`src/rtl/i2c_mon_pkg.sv`:
```
// Types shared by the I2C multi-bus monitor: record kinds, the record layout
// and the per-bus decoder state.
package i2c_mon_pkg;
  localparam int MON_MAX_BUSES = 16;
  localparam int MON_BUS_W     = 4;

  typedef enum logic [1:0] {MON_START, MON_RSTART, MON_STOP, MON_BYTE} mon_kind_t;

  typedef struct packed {
    logic [MON_BUS_W-1:0] bus;
    mon_kind_t            kind;
    logic [7:0]           data;
    logic                 ack;
  } mon_rec_t;

  typedef enum logic {ST_IDLE, ST_ACTIVE} mon_state_t;
endpackage

```
`src/rtl/i2c_mon_filter.sv`:
```
// Two-flop synchroniser plus FILTER_LEN-sample agreement filter for one
// open-drain line; the output idles high.
module i2c_mon_filter #(
  parameter int FILTER_LEN = 3
) (
  input  logic clk_i,
  input  logic rst_i,
  input  logic in_i,
  output logic out_o
);
  logic       sync1_q, sync2_q;
  logic       filt_q, filt_d;
  logic [3:0] cnt_q, cnt_d;

  // cnt_q counts consecutive synchronised samples that disagree with the output
  always_comb begin
    filt_d = filt_q;
    cnt_d  = '0;
    if (sync2_q != filt_q) begin
      if (cnt_q == 4'(FILTER_LEN - 1)) filt_d = sync2_q;
      else                             cnt_d  = cnt_q + 4'd1;
    end
  end

  always_ff @(posedge clk_i or posedge rst_i) begin
    if (rst_i) begin
      sync1_q <= 1'b1;
      sync2_q <= 1'b1;
      filt_q  <= 1'b1;
      cnt_q   <= '0;
    end else begin
      sync1_q <= in_i;
      sync2_q <= sync1_q;
      filt_q  <= filt_d;
      cnt_q   <= cnt_d;
    end
  end

  assign out_o = filt_q;
endmodule

```
`src/rtl/i2c_multibus_monitor.sv`:
```
// Passive monitor for NUM_BUSES I2C buses: per-bus START/STOP/byte decode,
// one pending slot per bus, round-robin merge into a shared record FIFO.
//   state     | meaning
//   ST_IDLE   | no transaction open; SCL edges and STOP ignored
//   ST_ACTIVE | inside a transaction; bit_q counts 0..8 within the current byte
module i2c_multibus_monitor
  import i2c_mon_pkg::*;
#(
  parameter int  NUM_BUSES  = 4,
  parameter int  FILTER_LEN = 3,
  parameter int  FIFO_DEPTH = 16,
  parameter int  CNT_W      = 16,
  localparam int BUS_W      = (NUM_BUSES > 1) ? $clog2(NUM_BUSES) : 1
) (
  input  logic                 clk_i,
  input  logic                 rst_i,
  input  logic [NUM_BUSES-1:0] scl_i,
  input  logic [NUM_BUSES-1:0] sda_i,
  input  logic                 clear_i,
  output logic                 rec_valid_o,
  input  logic                 rec_ready_i,
  output logic [BUS_W-1:0]     rec_bus_o,
  output logic [1:0]           rec_kind_o,
  output logic [7:0]           rec_data_o,
  output logic                 rec_ack_o,
  output logic                 overflow_o,
  output logic [CNT_W-1:0]     drop_count_o
);
  localparam int PTR_W = $clog2(FIFO_DEPTH);

  logic [NUM_BUSES-1:0] scl_f, sda_f, scl_p_q, sda_p_q;
  mon_state_t           state_q [NUM_BUSES];
  mon_state_t           state_d [NUM_BUSES];
  logic [3:0]           bit_q   [NUM_BUSES];
  logic [3:0]           bit_d   [NUM_BUSES];
  logic [7:0]           shift_q [NUM_BUSES];
  logic [7:0]           shift_d [NUM_BUSES];
  mon_rec_t             slot_q  [NUM_BUSES];
  mon_rec_t             slot_d  [NUM_BUSES];
  logic [NUM_BUSES-1:0] slot_full_q, slot_full_d;
  logic [BUS_W-1:0]     rr_q, rr_d, grant_idx;
  logic                 push, pop;
  mon_rec_t             mem_q [FIFO_DEPTH];
  mon_rec_t             head;
  logic [PTR_W-1:0]     wr_q, wr_d, rd_q, rd_d;
  logic [PTR_W:0]       count_q, count_d;
  logic [4:0]           ndrop;
  logic [CNT_W+4:0]     drop_sum;
  logic                 overflow_q, overflow_d;
  logic [CNT_W-1:0]     drop_q, drop_d;

  for (genvar g = 0; g < NUM_BUSES; g++) begin : g_bus
    i2c_mon_filter #(.FILTER_LEN(FILTER_LEN)) u_scl (
      .clk_i(clk_i), .rst_i(rst_i), .in_i(scl_i[g]), .out_o(scl_f[g]));
    i2c_mon_filter #(.FILTER_LEN(FILTER_LEN)) u_sda (
      .clk_i(clk_i), .rst_i(rst_i), .in_i(sda_i[g]), .out_o(sda_f[g]));
  end

  // rr_q holds the first index to search, i.e. one past the last grant
  always_comb begin
    int idx;
    idx       = 0;
    pop       = (count_q != '0) && rec_ready_i;
    push      = 1'b0;
    grant_idx = '0;
    if ((count_q != (PTR_W+1)'(FIFO_DEPTH)) || pop) begin
      for (int i = 0; i < NUM_BUSES; i++) begin
        idx = (int'(rr_q) + i) % NUM_BUSES;
        if (!push && slot_full_q[BUS_W'(idx)]) begin
          push      = 1'b1;
          grant_idx = BUS_W'(idx);
        end
      end
    end
    rr_d    = push ? BUS_W'((int'(grant_idx) + 1) % NUM_BUSES) : rr_q;
    wr_d    = push ? wr_q + 1'b1 : wr_q;
    rd_d    = pop ? rd_q + 1'b1 : rd_q;
    count_d = count_q + (PTR_W+1)'(push) - (PTR_W+1)'(pop);
  end

  always_comb begin
    mon_rec_t ev_rec;
    logic     ev, scl_rise, start_c, stop_c;
    ev_rec = '0;
    ev     = 1'b0;
    ndrop  = '0;
    for (int b = 0; b < NUM_BUSES; b++) begin
      state_d[b]     = state_q[b];
      bit_d[b]       = bit_q[b];
      shift_d[b]     = shift_q[b];
      slot_d[b]      = slot_q[b];
      slot_full_d[b] = slot_full_q[b] && !(push && int'(grant_idx) == b);
      scl_rise = scl_f[b] & ~scl_p_q[b];
      start_c  = scl_f[b] & scl_p_q[b] & sda_p_q[b] & ~sda_f[b];
      stop_c   = scl_f[b] & scl_p_q[b] & ~sda_p_q[b] & sda_f[b];
      ev       = 1'b0;
      ev_rec   = '{bus: MON_BUS_W'(b), kind: MON_START, data: 8'h00, ack: 1'b0};
      if (start_c) begin
        ev          = 1'b1;
        ev_rec.kind = (state_q[b] == ST_ACTIVE) ? MON_RSTART : MON_START;
        state_d[b]  = ST_ACTIVE;
        bit_d[b]    = '0;
        shift_d[b]  = '0;
      end else if (stop_c && state_q[b] == ST_ACTIVE) begin
        ev          = 1'b1;
        ev_rec.kind = MON_STOP;
        state_d[b]  = ST_IDLE;
        bit_d[b]    = '0;
      end else if (scl_rise && state_q[b] == ST_ACTIVE) begin
        if (bit_q[b] == 4'd8) begin
          ev          = 1'b1;
          ev_rec.kind = MON_BYTE;
          ev_rec.data = shift_q[b];
          ev_rec.ack  = sda_f[b];
          bit_d[b]    = '0;
        end else begin
          shift_d[b] = {shift_q[b][6:0], sda_f[b]};
          bit_d[b]   = bit_q[b] + 4'd1;
        end
      end
      if (ev) begin
        if (!slot_full_d[b]) begin
          slot_full_d[b] = 1'b1;
          slot_d[b]      = ev_rec;
        end else begin
          ndrop = ndrop + 5'd1;
        end
      end
    end
  end

  always_comb begin
    drop_sum   = {5'b0, (clear_i ? {CNT_W{1'b0}} : drop_q)} + {{CNT_W{1'b0}}, ndrop};
    drop_d     = (drop_sum > {5'b0, {CNT_W{1'b1}}}) ? {CNT_W{1'b1}} : drop_sum[CNT_W-1:0];
    overflow_d = (overflow_q && !clear_i) || (ndrop != '0);
  end

  always_ff @(posedge clk_i or posedge rst_i) begin
    if (rst_i) begin
      scl_p_q     <= '1;
      sda_p_q     <= '1;
      slot_full_q <= '0;
      for (int b = 0; b < NUM_BUSES; b++) begin
        state_q[b] <= ST_IDLE;
        bit_q[b]   <= '0;
        shift_q[b] <= '0;
        slot_q[b]  <= '0;
      end
      rr_q       <= '0;
      wr_q       <= '0;
      rd_q       <= '0;
      count_q    <= '0;
      overflow_q <= 1'b0;
      drop_q     <= '0;
    end else begin
      scl_p_q     <= scl_f;
      sda_p_q     <= sda_f;
      slot_full_q <= slot_full_d;
      state_q     <= state_d;
      bit_q       <= bit_d;
      shift_q     <= shift_d;
      slot_q      <= slot_d;
      rr_q        <= rr_d;
      wr_q        <= wr_d;
      rd_q        <= rd_d;
      count_q     <= count_d;
      overflow_q  <= overflow_d;
      drop_q      <= drop_d;
    end
  end

  always_ff @(posedge clk_i) begin
    if (push) mem_q[wr_q] <= slot_q[grant_idx];
  end

  // Record fields are forced to zero while the FIFO is empty so stale entries never show
  assign head         = mem_q[rd_q];
  assign rec_valid_o  = (count_q != '0);
  assign rec_bus_o    = rec_valid_o ? BUS_W'(head.bus) : '0;
  assign rec_kind_o   = rec_valid_o ? 2'(head.kind) : 2'b00;
  assign rec_data_o   = rec_valid_o ? head.data : 8'h00;
  assign rec_ack_o    = rec_valid_o & head.ack;
  assign overflow_o   = overflow_q;
  assign drop_count_o = drop_q;
endmodule
```
`config.mk`:
```
export PLATFORM = asap7
export DESIGN_NAME = i2c_multibus_monitor
export DESIGN_NICKNAME = d
export VERILOG_FILES = /design/src/rtl/i2c_mon_pkg.sv /design/src/rtl/i2c_mon_filter.sv /design/src/rtl/i2c_multibus_monitor.sv
export SDC_FILE = /design/constraint.sdc
export NUM_CORES = 1
export LEC_CHECK = 0
export BUFFER_PORTS_ARGS = -buffer_cell BUFx4_ASAP7_75t_R
export CORE_ASPECT_RATIO = 1.2
export CORE_MARGIN = 1
export CORE_UTILIZATION = 40
export CORNER = BC
export DETAILED_ROUTE_END_ITERATION = 10
export PLACE_DENSITY = 0.7
export SLEW_MARGIN = 20
export SYNTH_ARGS = -nofsm -noshare
export SYNTH_HDL_FRONTEND = slang
export SYNTH_HIERARCHICAL = 1
export SYNTH_MINIMUM_KEEP_SIZE = 0
export SYNTH_SLANG_ARGS = --single-unit
```
`constraint.sdc`:
```
# times in ps, capacitances in fF
create_clock -name clk_i -period 453 [get_ports clk_i]
set_input_delay 45.3 -clock clk_i [delete_from_list [all_inputs] [get_ports clk_i]]
set_output_delay 45.3 -clock clk_i [all_outputs]
set_load 0.5 [all_outputs]
```
### Word level (Yosys, flattened, before mapping)

Memory sizes are Yosys's and may differ from the RTL's.
Index checks and enable logic that the tools add are counted.

| storage, ports and cells | value |
|---|---|
| bits in registers | 199 |
| bits in writable memories | 240 |
| input bits | 12 |
| output and inout bits | 31 |
| word-level logic and storage cells | 382 |
| memories | 1 |

| operators by class | value |
|---|---|
| add/sub/neg operators | 24 |
| order comparisons | 6 |
| equality and inequality tests | 32 |
| multiplexer cells | 147 |
| bitwise gates (word level) | 42 |
| reductions and logical operators | 62 |

Memory list:

| memory | words | bits a word | rd ports | clocked after Yosys merged registers in | wr ports | RTL line | source |
|---|---|---|---|---|---|---|---|
| mem_q | 16 | 15 | 1 | 0 | 1 | i2c_multibus_monitor.sv:43 | `mon_rec_t mem_q [FIFO_DEPTH];` |

Operators by type and width:

| operator | number |
|---|---|
| $mux 8 | 17 |
| $mux 4 | 32 |
| $mux 11 | 8 |
| $mux 9 | 8 |
| $add 4x1->4 const B | 14 |
| $mux 1 | 52 |
| $eq 4x2->1 const B | 8 |
| $mux 16 | 2 |
| $bmux 15 s2 | 1 |
| $mux 15 | 2 |
| $mux 2 | 15 |
| $mux 5 | 6 |
| $and 1x1->1 | 25 |
| $reduce_and 2->1 | 12 |
| $logic_and 1x1->1 | 21 |
| $add 16x5->17 | 1 |
| $gt 17x16->1 const B | 1 |
| $eq 4x4->1 const B | 4 |
| $lt 2x4->1 const B | 4 |
| $ne 2x2->1 const B | 8 |
| $not 1->1 | 16 |
| $reduce_bool 2->1 | 8 |
| $add 5x1->5 const B | 3 |
| $reduce_and 3->1 | 4 |
| 16 further kinds | 41 |

### Logic depth before layout (Yosys ltp)

Gate-level depths: netlist of the first run.

| depth | value |
|---|---|
| word-level depth | 35 |
| mapped depth | 21 |
| gate-level depth less buffers | 18 |

### Cells and area by module

Netlist of the first run, hierarchy kept.

Modules (own cells, without submodules):

| module | instances | cells each | area an instance (um2) |
|---|---|---|---|
| i2c_multibus_monitor | 1 | 1898 | 254.086 |
| i2c_mon_filter | 8 | 27 | 4.418 |

### Worst setup path after synthesis of the first run

Ideal clock, no wire load.

| timing path | value |
|---|---|
| kind | reg-to-reg |
| start point | register count_q[1] |
| end point | register drop_q[12] (netlist: drop_count_o[12]) |
| setup time | 14.8 ps |
| arrival | 489.7 ps |
| data required time | 438.2 ps |
| setup slack | -51.5 ps |
| cell stages (with the launch flop) | 21 |
| path buffers | 3 |
| clock period less this slack | 504.5 ps |
| cells stage by stage | DFFASRHQNx1 > AND4x1 > AND2x2 > AO221x1 > BUFx2 > AO21x1 > BUFx2 > OR2x2 > FAx1 > BUFx2 > INVx1 > AND3x1 > OA21x2 > AO221x1 > NOR2x1 > FAx1 > OA211x2 > AOI22x1 > OR5x1 > XNOR2x2 > AO21x1 |

| between the ends | value |
|---|---|
| word-level cells in the longest chain between the ends | 22 |

Ends and longest elaborated chain:

| what | RTL line | source |
|---|---|---|
| from (decl) | i2c_multibus_monitor.sv:46 | `logic [PTR_W:0] count_q, count_d;` |
| from (signal assigned) | i2c_multibus_monitor.sv:166 | `count_q <= count_d;` |
| $reduce_bool 5->1 | i2c_multibus_monitor.sv:63 | `pop = (count_q != '0) && rec_ready_i;` |
| $logic_and 1x1->1 | i2c_multibus_monitor.sv:63 |  |
| $logic_or 1x1->1 * | i2c_multibus_monitor.sv:66 | `if ((count_q != (PTR_W+1)'(FIFO_DEPTH)) \|\| pop) begin` |
| $mux 2 | i2c_multibus_monitor.sv:66 |  |
| $logic_not 2->1 | i2c_multibus_monitor.sv:92 | `slot_full_d[b] = slot_full_q[b] && !(push && int'(grant_idx) == b);` |
| $logic_and 1x1->1 | i2c_multibus_monitor.sv:92 |  |
| $logic_not 1->1 | i2c_multibus_monitor.sv:92 |  |
| $logic_and 1x1->1 | i2c_multibus_monitor.sv:92 |  |
| (+7 left out) | - |  |
| $mux 5 | i2c_multibus_monitor.sv:121 | `if (ev) begin` |
| $add 5x1->5 | i2c_multibus_monitor.sv:126 | `ndrop = ndrop + 5'd1;` |
| $mux 5 | i2c_multibus_monitor.sv:122 | `if (!slot_full_d[b]) begin` |
| $mux 5 * | i2c_multibus_monitor.sv:121 |  |
| $add 16x5->17 * | i2c_multibus_monitor.sv:133 | `drop_sum = {5'b0, (clear_i ? {CNT_W{1'b0}} : drop_q)} + {{CNT_W{1'b0}}, ndrop};` |
| $gt 17x16->1 | i2c_multibus_monitor.sv:134 | `drop_d = (drop_sum > {5'b0, {CNT_W{1'b1}}}) ? {CNT_W{1'b1}} : drop_sum[CNT_W-1:0];` |
| $mux 16 * | i2c_multibus_monitor.sv:134 |  |
| net drop_d[12] | i2c_multibus_monitor.sv:50 | `logic [CNT_W-1:0] drop_q, drop_d;` |
| to (signal assigned) | i2c_multibus_monitor.sv:168 | `drop_q <= drop_d;` |
| to (decl) | i2c_multibus_monitor.sv:50 |  |

The timed path passes the listed nets; every way through them passes the cells marked *.
A chain may end at the register's enable or synchronous reset.

### Final worst setup path of the first run

| timing path | value |
|---|---|
| start point | register rr_q[1] |
| end point | register drop_q[12] (netlist: drop_count_o[12]) |

| between the ends | value |
|---|---|
| word-level cells in the longest chain between the ends | 35 |

Ends and longest elaborated chain:

| what | RTL line | source |
|---|---|---|
| from (decl) | i2c_multibus_monitor.sv:41 | `logic [BUS_W-1:0] rr_q, rr_d, grant_idx;` |
| from (signal assigned) | i2c_multibus_monitor.sv:163 | `rr_q <= rr_d;` |
| $bmux 1 s2 | i2c_multibus_monitor.sv:69 | `if (!push && slot_full_q[BUS_W'(idx)]) begin` |
| $mux 1 (not written as such) (2 in series) | i2c_multibus_monitor.sv:69 |  |
| $mux 1 | i2c_multibus_monitor.sv:69 |  |
| $mux 1 | i2c_multibus_monitor.sv:66 |  |
| $logic_not 1->1 | i2c_multibus_monitor.sv:69 |  |
| $logic_and 1x1->1 | i2c_multibus_monitor.sv:69 |  |
| $mux 1 | i2c_multibus_monitor.sv:69 |  |
| $mux 1 | i2c_multibus_monitor.sv:66 |  |
| (+19 left out) | - |  |
| $mux 5 | i2c_multibus_monitor.sv:121 |  |
| $add 5x1->5 | i2c_multibus_monitor.sv:126 |  |
| $mux 5 | i2c_multibus_monitor.sv:122 |  |
| $mux 5 * | i2c_multibus_monitor.sv:121 |  |
| $add 16x5->17 * | i2c_multibus_monitor.sv:133 |  |
| $gt 17x16->1 | i2c_multibus_monitor.sv:134 |  |
| $mux 16 * | i2c_multibus_monitor.sv:134 |  |
| net drop_d[12] | i2c_multibus_monitor.sv:50 |  |

The timed path passes the listed nets; every way through them passes the cells marked *. The select of a mux whose other input is x is not followed.

==> results of run 1 <==
[Yosys cell counts (all sizes together), types with 9 or more instances]
| master | number | area share (%) |
|---|---|---|
| NAND2 | 308 | 9.3 |
| INV | 247 | 3.7 |
| OA21 | 241 | 8.5 |
| DFFHQN | 208 | 21 |
| DFFASRHQN | 199 | 26 |
| OA211 | 157 | 6.3 |
| AO21 | 148 | 4.5 |
| BUF | 135 | 3.5 |
| OR3 | 113 | 3.4 |
| AND3 | 62 | 1.9 |
| OAI21 | 60 | 2.4 |
| NOR2 | 34 | 1.0 |
| AND2 | 33 | 1.0 |
| AOI21 | 22 | 0.89 |
| XNOR2 | 21 | 1.2 |
| OR2 | 20 | 0.60 |
| OAI22 | 17 | 0.86 |
| OR4 | 16 | 0.56 |
| AND5 | 12 | 0.54 |
| XOR2 | 12 | 0.71 |
| AO32 | 11 | 0.44 |
| AND4 | 9 | 0.32 |
| TIEHI | 9 | 0.14 |
[per-stage QoR]
stage / hold slack (ps) / total power (W) / setup TNS (ps) / cell area [µm²]
2_1_floorplan: 30.8 / 0.00614 / -46.6 / 298
3_3_place_gp: 30.9 / 0.00658 / 0 / 302
3_5_place_dp: 31.3 / 0.00663 / -3.56 / 302
4_1_cts: 5.19 / 0.00768 / 0 / 314
5_1_grt: 5.68 / 0.00793 / -9.28 / 315
6_report: 7.41 / 0.00770 / 0 / 315
[worst max-delay path: cells and delay by family, from the launching register on]
family                   cells  cell delay, ps
AO/OA/AOI/OAI                8             154
XOR/XNOR                     1              22
adder cells (fa/ha/maj)      2              61
buffers and inverters        3              37
flip-flops                   1              49
AND/OR/NAND/NOR              5             115
[cells in the final DEF, fill, tap and decap left out, drive strengths merged, types with 34 or more instances in the layout]
master,Yosys,layout
AND3,62,62
AO21,148,148
BUF,135,154
DFFASRHQN,199,199
DFFHQN,208,208
INV,247,253
NAND2,308,308
NOR2,34,34
OA21,241,241
OA211,157,157
OAI21,60,60
OR3,113,113
TIEHI,9,199
[worst paths after layout]
| check | startpoint | to | slack, ps | cells after the start |
|---|---|---|---|---|
| max in group asynchronous | rst_i | bit_q[15] | 328 | 5 |
| worst max register to register | rr_q[1] | drop_count_o[12] | 2 | 19 |
| worst max-delay path | rr_q[1] | drop_count_o[12] | 2 | 19 |
| worst min-delay path | rst_i | g_bus[0].u_scl/cnt_q[3] | 7 | 3 |
| worst min register to register | g_bus[1].u_sda/sync1_q | g_bus[1].u_sda/sync2_q | 31 | 1 |
| min in group clk_i | scl_i[1] | g_bus[1].u_scl/sync1_q | 10 | 4 |
[registers in the layout, indices dropped and copies added, names as in the netlist, 5 cells and up]
| signal | cells |
|---|---|
| slot_q | 47 |
| bit_q | 16 |
| count_q | 5 |
| mem_q | 208 |
| shift_q | 32 |
| g_bus.u_sda/cnt_q | 16 |
| drop_count_o | 16 |
| g_bus.u_scl/cnt_q | 16 |
[cell families after synthesis]
logic type | after synthesis
other | 9
AO/OA/AOI/OAI | 671
buffers and inverters | 382
AND/OR/NAND/NOR | 609
adder cells (fa/ha/maj) | 3
flip-flops | 407
XOR/XNOR | 33
[power breakdown]
part | switching [W] | internal, W | total [W]
clock | 0.000484 | 0.000549 | 0.00103
sequential | 0.000468 | 0.00224 | 0.00271
combinational | 0.00200 | 0.00196 | 0.00397
total | 0.00296 | 0.00475 | 0.00770
[repair_timing]
item | in CTS | in global routing
gates resized for setup | 2 | 2
hold endpoints to repair | 51 | 0
cloned | 0 | 0
setup buffers | 7 | 6
hold buffers | 26 | 0
setup endpoints to repair | 1 | 2
pin swaps | 3 | 10
[routing by layer]
| metal | up-vias | GRT usage, % |
|---|---|---|
| M7 | - | 0 |
| M6 | 0 | 0 |
| M5 | 2 | 1.03 |
| M4 | 90 | 1.07 |
| M3 | 920 | 17.4 |
| M2 | 11100 | 18.3 |
| M1 | 7304 | - |
[final cells by class]
class | count | share of cell area, %
inverter | 247 | 3.45
clock buffer | 32 | 2.74
tap | 216 | 2.00
sequential | 407 | 43.2
clock inverter | 7 | 0.268
timing repair buffer | 122 | 3.66
tie | 199 | 2.76
multi-input combinational | 1316 | 42.0
==> results.cfg, run 1 <==
[layout]
utilization_pct = 44.1
ff_latch_area_um2 = 136
layout-area-overhead-vs-synth_pct = 8.94
drive_above_1_share_pct = 28.1
num-fill-cells = 3311
layout.cells.non_filler = 2546
total_inserted_antenna_cells = 0
finalNetCount = 2330
multiInputGateArea_um2 = 132

[synth]
ys_types = 38
synth_cells = 2114
post_synthesis_share_of_cell_area_spent_on_full_adders_half_adders_and_majority_gates_pct = 0.212
postSynth.topFlopCell = DFFHQNx1
yosysSeqAreaShare_pct = 47.0
yosys.area_share.xor_xnor_pct = 1.87
post_synthesis_cell_area_um2 = 289
compound_gate_portion_of_the_synthesized_area_pct = 24.8
ys_async_sr_fraction_pct = 48.9
yosys_warnings = 40
yosys.area_share.simple_pct = 18.7
main_combinational_cell_family_by_area_after_synthesis = compound AO/OA/AOI/OAI gates
synth-seq-cells = 407
mean_post_synth_cell_area_um2 = 0.137

[drt]
viasPerCell = 7.63
ant_nets = 0
detailedRoute.firstPassIterationCount = 4
drt-total-wl_um = 5590
topRoutingLayerUsed = M6
m2_length_um = 2150
wl_m3_um = 2970
remaining_drc_errors = 0
route.detailed.wl_per_inst_um = 2.20
dr.first_iter.drc_count = 458
total_number_of_vias = 19400
detailroute.wirelength.m4_um = 370

[cts]
cts_root_buffer = BUFx8
htreeDepth = 1
clock_pin_transition_on_the_worst_setup_and_hold_timing_paths_ps = 17
tritoncts = built
clock_latency_reported_for_the_late_side_of_the_worst_skew_pair_ps = 74
cts.sink_count = 407
numCtsBuffers = 22
clockBufferDepth = 3

[setup_path]
cell_occurring_most_often_along_the_worst_timing_path = AO21x1
cp_max_fo = 5
worst_setup_path_start_kind = register
cp_slowest_cell = DFFASRHQNx1
worst_path_largest_cell_delay_ps = 49
timing.setup.critical_path_class = register to register
timing.critical_path.cells = INVx2 > OR3x1 > AO21x1 > AO221x2 > AO21x1 > OR2x2 > FAx1 > BUFx3 > INVx2 > AND3x1 > OA21x2 > AO221x1 > NOR2x1 > FAx1 > OA211x2 > AOI22x1 > OR5x1 > XNOR2x2 > AO21x1
crit_path_end_kind = register
worst_ep_required_time_ps = 511
crit_arrival_ps = 508

[placed_design]
port-buffer-count = 42
dpl_worst_slack_ps = -3.56
global_placer_s_final_weighted_congestion = 0.565
place_inst = 2466
detailed_place_hpwl_um = 3800

[global_routing]
grt_max_degree = 85
grt_util_all_layers_pct = 7.83
grt_first_pass_wirelength_um = 8810
residual_overflow_from_global_routing = 0
vias_in_the_first_global_route = 17400

[timing]
timing.final.hold_violations = 0
slew_headroom_pct = 42.2
rsz0062_at_grt = yes
maxClockFrequency_mhz = 2220
final.min_clock_period_ps = 451
final_max_slew_viol_count = 0
final.period_utilization_pct = 99.5
slew_at_the_pin_closest_to_its_max_slew_limit_ps = 185
final_critical_path_setup_slack_ps = 2.20
skew_final_ps = 10.5
setup_viol_count_final = 0

[hold_path]
type_of_the_worst_min_delay_path = input port to async pin

[die]
die_w_um = 26.6
die-height_um = 31.5
coreArea_um2 = 715
ioPinCount = 43
placement_rows = 108
die-area_um2 = 836
initial_utilization_pct = 40.5

[power_and_ir_drop]
vdd.ir_drop.worst_mv = 7.92
leakagePower_nw = 168
power_per_cell_area_mw_per_mm2 = 24400

[job]
drv_cap = 0

[outcome]
run_status = completed
Power figures use the tool's default switching activity.
==> run 2, diff against run 1 <==
ABC_AREA = 1   (was unset)
CORE_ASPECT_RATIO = 0.9   (was 1.2)
==> results.cfg, run 2 <==
[power_and_ir_drop]
power_per_cell_area_mw_per_mm2 = 24200
vdd.ir_drop.worst_mv = 10.9
leakagePower_nw = 172

[global_routing]
grt_first_pass_wirelength_um = 8870
vias_in_the_first_global_route = 18000
grt_max_degree = 105
grt_util_all_layers_pct = 7.78
residual_overflow_from_global_routing = 0

[die]
die_w_um = 30.7
coreArea_um2 = 735
die-area_um2 = 855
die-height_um = 27.8
ioPinCount = 43
initial_utilization_pct = 40.3
placement_rows = 95

[placed_design]
detailed_place_hpwl_um = 3880
port-buffer-count = 42
global_placer_s_final_weighted_congestion = 0.572
dpl_worst_slack_ps = -5.59

[layout]
multiInputGateArea_um2 = 135
biggestRegsByFlops = mem_q x208, slot_q x47, shift_q x32
flip_flop_count_of_the_largest_register_all_copies_and_words_added = 208
num-fill-cells = 3452
most-common-layout-cells = AO21x1 (443), INVx1 (374), DFFHQNx1 (208)
layout-area-overhead-vs-synth_pct = 10.3
drive_above_1_share_pct = 18.7
registers.top_by_ff_count = mem_q
ff_latch_area_um2 = 136
final_common_cell = AO21x1
finalNetCount = 2504
total_inserted_antenna_cells = 0

[cts]
clockBufferDepth = 3
numCtsBuffers = 21
clock_latency_reported_for_the_late_side_of_the_worst_skew_pair_ps = 71
cts_root_buffer = BUFx8
htreeDepth = 1
cts.sink_count = 407
clock_pin_transition_on_the_worst_setup_and_hold_timing_paths_ps = 18
tritoncts = built

[synth]
synth.cells.most_frequent = AO21x1 (444), INVx1 (377), DFFHQNx1 (208), NOR2x1 (208), DFFASRHQNx1 (199)
synthDominantAreaCellType = DFFASRHQNx1
ys_types = 34
synthMostInstantiatedCell = AO21x1
mean_post_synth_cell_area_um2 = 0.133
post_synthesis_cell_area_um2 = 297
postSynth.topFlopCell = DFFHQNx1
synth_top_area_share_pct = 25.4
synth_cells = 2239
most_area_consuming_cells_after_synthesis = DFFASRHQNx1 (25%), DFFHQNx1 (20%), AO21x1 (13%)
yosysSeqAreaShare_pct = 45.9
synth-seq-cells = 407
ys_async_sr_fraction_pct = 48.9
yosys_warnings = 40

[timing]
finalSetupTns_ps = -48.3
rsz0062_at_grt = yes
final_critical_path_setup_slack_ps = -7.22
setup_viol_count_final = 14
maxClockFrequency_mhz = 2170
slew_headroom_pct = 41.5
final_max_slew_viol_count = 0
slew_at_the_pin_closest_to_its_max_slew_limit_ps = 187
timing.final.hold_violations = 0
final.min_clock_period_ps = 460
final.period_utilization_pct = 102
skew_final_ps = 8.36

[setup_path]
timing.setup.critical_path_class = register to register
crit_path_end_kind = register
worst_ep_required_time_ps = 509
crit-reg2reg-launch = rr_q[0]
endpoint = drop_count_o[3]
worstRegToRegCells = 23
startpoint = rr_q[0]
cp_max_fo = 6
timing.reg2reg.setup_slack_ps = -7
worst_setup_path_start_kind = register
crit_arrival_ps = 516
timing.rr.end = drop_count_o[3]

[drt]
route.detailed.wl_per_inst_um = 2.02
dr.first_iter.drc_count = 493
total_number_of_vias = 19200
drt-total-wl_um = 5530
viasPerCell = 7.01
detailedRoute.firstPassIterationCount = 4
remaining_drc_errors = 0
ant_nets = 0

[job]
drv_cap = 0

[outcome]
run_status = finished with violations
failed_checks = negative setup slack

[hold_path]
type_of_the_worst_min_delay_path = input port to async pin
## run 2: cell count changes after synthesis, sizes merged, moves of 144 or more
cell and change:
OA21 -214, OA211 -144, INV +149, NAND2 -216, NOR2 +198, AO21 +296
## run 2: per-layer routing
layer | up-vias | routed length (µm) | global-route usage [%]
M1 | 7468 | - | -
M2 | 10800 | 2160 | 18.9
M3 | 889 | 2840 | 16.7
M4 | 79 | 440 | 1.23
M5 | 0 | 88 | 0.776
M6 | 0 | 0 | 0
M7 | - | 0 | 0
## run 2: kinds of logic after synthesis
family / Yosys count / synth area share [%]
AOI/OAI and AO/OA: 718 / 24.2
xor gates and xnor gates: 46 / 2.49
adders and majority gates: 3 / 0.206
buffers and inverters: 499 / 8.60
DFF: 407 / 45.9
other: 9 / 0.133
and+or+nand+nor: 557 / 18.5
## run 2: critical path: stages (launching register included)
cell         delay (ps)
DFFASRHQNx1          44
BUFx6f               19
XOR2x2               30
OAI21x1              14
NAND2x2              20
NAND2x2              10
NOR2x1               12
INVx1                 9
AOI21x1              13
NOR2x1               13
NOR2x1               12
INVx1                10
AO21x2               21
FAx1                 48
INVx1                23
BUFx3                18
OAI21x1              10
NAND2x2              14
OAI21x1              13
AOI21x1              21
BUFx3                21
BUFx6f               12
XNOR2x2              24
NAND2x1               8
## run 2: through the flow
| stage | hold slack, ps | util (%) | area [µm²] | power, W | std cells |
|---|---|---|---|---|---|
| floorplan | 30.8 | - | 306 | 0.00622 | 2429 |
| global placement | 31.0 | 42.8 | 315 | 0.00683 | 2670 |
| detailed placement | 31.3 | 42.9 | 315 | 0.00691 | 2671 |
| CTS | 5.81 | 44.3 | 326 | 0.00789 | 2735 |
| global route | 6.12 | 44.5 | 327 | 0.00819 | 2741 |
| finish | 9.25 | 44.5 | 327 | 0.00792 | 2741 |
## run 2: what timing repair did
action	4_1_cts	5_1_grt
endpoints found under the setup margin	13	15
hold endpoints to repair	42	0
pin swaps	6	11
setup buffers	2	6
gates resized for setup	0	9
cloned	0	0
hold buffers	25	0
## run 2: layout make-up
type	instances	area share [%]
Sequential cell	407	41.6
Multi-Input combinational cell	1324	41.4
Inverter	396	5.47
Timing Repair Buffer	140	4.06
Tie cell	199	2.66
Clock buffer	28	2.35
Tap cell	238	2.12
Clock inverter	9	0.379
## run 2: worst min-delay path by stage
stage	from	endpoint	slack (ps)	cells after the start
floorplan	g_bus[0].u_scl/sync1_q	g_bus[0].u_scl/sync2_q	31	1
global placement	g_bus[1].u_sda/sync1_q	g_bus[1].u_sda/sync2_q	31	1
detailed placement	g_bus[1].u_sda/sync1_q	g_bus[1].u_sda/sync2_q	31	1
CTS	rst_i	g_bus[1].u_scl/cnt_q[2]	6	3
global route	rst_i	g_bus[1].u_sda/cnt_q[2]	6	3
finish	rst_i	g_bus[1].u_sda/cnt_q[2]	9	3
## run 2: where the power goes
part           switching [W]  internal [W]
clock network       0.000482      0.000492
registers           0.000332       0.00209
logic                0.00262       0.00191
total                0.00343       0.00449
==> run 3, diff against run 2 <==
CORE_UTILIZATION = 57   (was 40)
PLACE_DENSITY = 0.9   (was 0.7)
==> results.cfg, run 3 (same netlist as run 2, synthesis figures left out) <==
[outcome]
run_status = finished with violations
failed_checks = negative setup slack

[drt]
ant_nets = 0
total_number_of_vias = 19700
detailedRoute.firstPassIterationCount = 4
drt-total-wl_um = 5470
remaining_drc_errors = 0
dr.first_iter.drc_count = 523
route.detailed.wl_per_inst_um = 2.04
viasPerCell = 7.35

[setup_path]
timing.rr.end = drop_count_o[3]
worst_path_largest_cell_delay_ps = 50
endpoint = drop_count_o[3]
startpoint = rr_q[0]
timing.reg2reg.setup_slack_ps = -5
crit-reg2reg-launch = rr_q[0]
critical_path_depth = 22
worst_ep_required_time_ps = 509
critical_path.n_buffers_inverters = 6
cp_max_fo = 8
timing.setup.critical_path_class = register to register
timing.critical_path.cells = BUFx6f > BUFx6f > NAND2x2 > NAND3x1 > NAND2x1 > NOR2x1 > AOI21x1 > OAI21x1 > INVx2 > NOR2x1 > AO21x1 > AO21x2 > FAx1 > INVx1 > AOI21x1 > OAI21x1 > AOI21x1 > AOI21x1 > BUFx3 > BUFx3 > XNOR2x2 > NAND2x1
worst_path_dominant_cell_family = compound AO/OA/AOI/OAI gates
crit_path_end_kind = register
cell_occurring_most_often_along_the_worst_timing_path = AOI21x1
cp_slowest_cell = FAx1
worst_setup_path_start_kind = register
crit_arrival_ps = 514
worstRegToRegCells = 22

[timing]
timing.final.hold_violations = 0
final_critical_path_setup_slack_ps = -5.01
final.period_utilization_pct = 101
finalSetupTns_ps = -27.6
skew_final_ps = 9.89
setup_viol_count_final = 9
maxClockFrequency_mhz = 2180
rsz0062_at_grt = yes
slew_headroom_pct = 37.3
final_max_slew_viol_count = 0
slew_at_the_pin_closest_to_its_max_slew_limit_ps = 200
final.min_clock_period_ps = 458

[cts]
tritoncts = built
numCtsBuffers = 21
clock_pin_transition_on_the_worst_setup_and_hold_timing_paths_ps = 20
cts.sink_count = 407
htreeDepth = 1
clock_latency_reported_for_the_late_side_of_the_worst_skew_pair_ps = 72
cts_root_buffer = BUFx8
clockBufferDepth = 3

[power_and_ir_drop]
cell_internal_power_w = 0.00448
power_per_cell_area_mw_per_mm2 = 24400
comb_power_share_pct = 57.6
vdd.ir_drop.worst_mv = 10.3
power.share.switching_pct = 43.5
leakagePower_nw = 171
sequentialPowerShare_pct = 30.6
share_of_total_power_in_the_clock_network_pct = 11.8
p_sw_w = 0.00345

[global_routing]
vias_in_the_first_global_route = 18200
grt_max_degree = 105
residual_overflow_from_global_routing = 0
grt_util_all_layers_pct = 10.6
grt_first_pass_wirelength_um = 8820

[layout]
registers.top_by_ff_count = mem_q
num-fill-cells = 2158
utilization_pct = 63.6
drive_above_1_share_pct = 19.0
flip_flop_count_of_the_largest_register_all_copies_and_words_added = 208
finalNetCount = 2518
total_inserted_antenna_cells = 0
final_common_cell = AO21x1
biggestRegsByFlops = mem_q x208, slot_q x47, shift_q x32
layout-area-overhead-vs-synth_pct = 9.58
most-common-layout-cells = AO21x1 (443), INVx1 (374), DFFHQNx1 (208)

[die]
die-height_um = 23.6
coreArea_um2 = 511
placement_rows = 79
die_w_um = 26.0
die-area_um2 = 616
ioPinCount = 43
initial_utilization_pct = 58.0

[placed_design]
dpl_worst_slack_ps = -10.3
global_placer_s_final_weighted_congestion = 0.577
detailed_place_hpwl_um = 3860
port-buffer-count = 42

[job]
drv_cap = 0

[hold_path]
type_of_the_worst_min_delay_path = input port to async pin
[run 3: cell types whose count changed in the layout (fill, tap and decap cells not counted), moves of 3 or more]
cell     delta
NAND2x1     +5
NAND2x2     -5
BUFx4f      +3
BUFx3      +15
BUFx12      -3
INVx5       +3
BUFx8       -4
[run 3: metrics by stage]
step	hold WS, ps	total power (W)	instance area (µm²)	instances
2_1_floorplan	30.8	0.00622	306	2429
3_3_place_gp	31.3	0.00677	313	2591
3_5_place_dp	31.3	0.00686	313	2591
4_1_cts	0.260	0.00786	324	2663
5_1_grt	8.72	0.00817	325	2675
6_report	11.4	0.00794	325	2675
[run 3: routing by layer]
metal	share of wire, %	GRT usage, %	wire length, µm
M2	34	25.1	1860
M3	53	23.5	2900
M4	11	1.49	616
M5	1.6	1.15	89
M6	0	0	0
M7	0	0	0
[run 3: power groups by stage]
stage | Clock, W | Sequential, W | Combinational [W]
2_1_floorplan | 0 | 0.00243 | 0.00379
3_3_place_gp | 0 | 0.00245 | 0.00432
3_5_place_dp | 0 | 0.00247 | 0.00439
4_1_cts | 0.000936 | 0.00243 | 0.00449
5_1_grt | 0.000972 | 0.00245 | 0.00474
6_report | 0.000937 | 0.00243 | 0.00457
[run 3: layout make-up]
class	instances	area (µm²)	area share (%)
Sequential cell	407	136	41.9
Multi-Input combinational cell	1324	135	41.5
Inverter	396	17.9	5.52
Timing Repair Buffer	154	14.2	4.38
Tie cell	199	8.70	2.68
Clock buffer	26	6.95	2.14
Tap cell	158	4.61	1.42
Clock inverter	11	1.50	0.462
[run 3: how the worst min path moves through the flow]
stage,from,endpoint,slack [ps],depth (start not counted)
global route,scl_i[0],g_bus[0].u_scl/sync1_q,9,4
CTS,scl_i[3],g_bus[3].u_scl/sync1_q,0.3,3
floorplan,g_bus[0].u_scl/sync1_q,g_bus[0].u_scl/sync2_q,31,1
detailed placement,g_bus[2].u_scl/sync1_q,g_bus[2].u_scl/sync2_q,31,1
global placement,g_bus[2].u_scl/sync1_q,g_bus[2].u_scl/sync2_q,31,1
finish,rst_i,g_bus[0].u_sda/cnt_q[1],11,3
[run 3: worst reg2reg max path, stage delays in order, from the launching register on]
cell	delay [ps]
DFFASRHQNx1	43
BUFx6f	19
BUFx6f	17
NAND2x2	12
NAND3x1	14
NAND2x1	22
NOR2x1	13
AOI21x1	12
OAI21x1	16
INVx2	15
NOR2x1	13
AO21x1	20
AO21x2	22
FAx1	50
INVx1	25
AOI21x1	15
OAI21x1	17
AOI21x1	13
AOI21x1	24
BUFx3	20
BUFx3	13
XNOR2x2	25
NAND2x1	7
[run 3: timing repair]
| action | in CTS | in global routing |
|---|---|---|
| pin swaps | 9 | 11 |
| setup buffers | 13 | 9 |
| hold endpoints to repair | 31 | 2 |
| hold buffers | 23 | 2 |
| gates resized for setup | 5 | 2 |
| endpoints found under the setup margin | 15 | 15 |
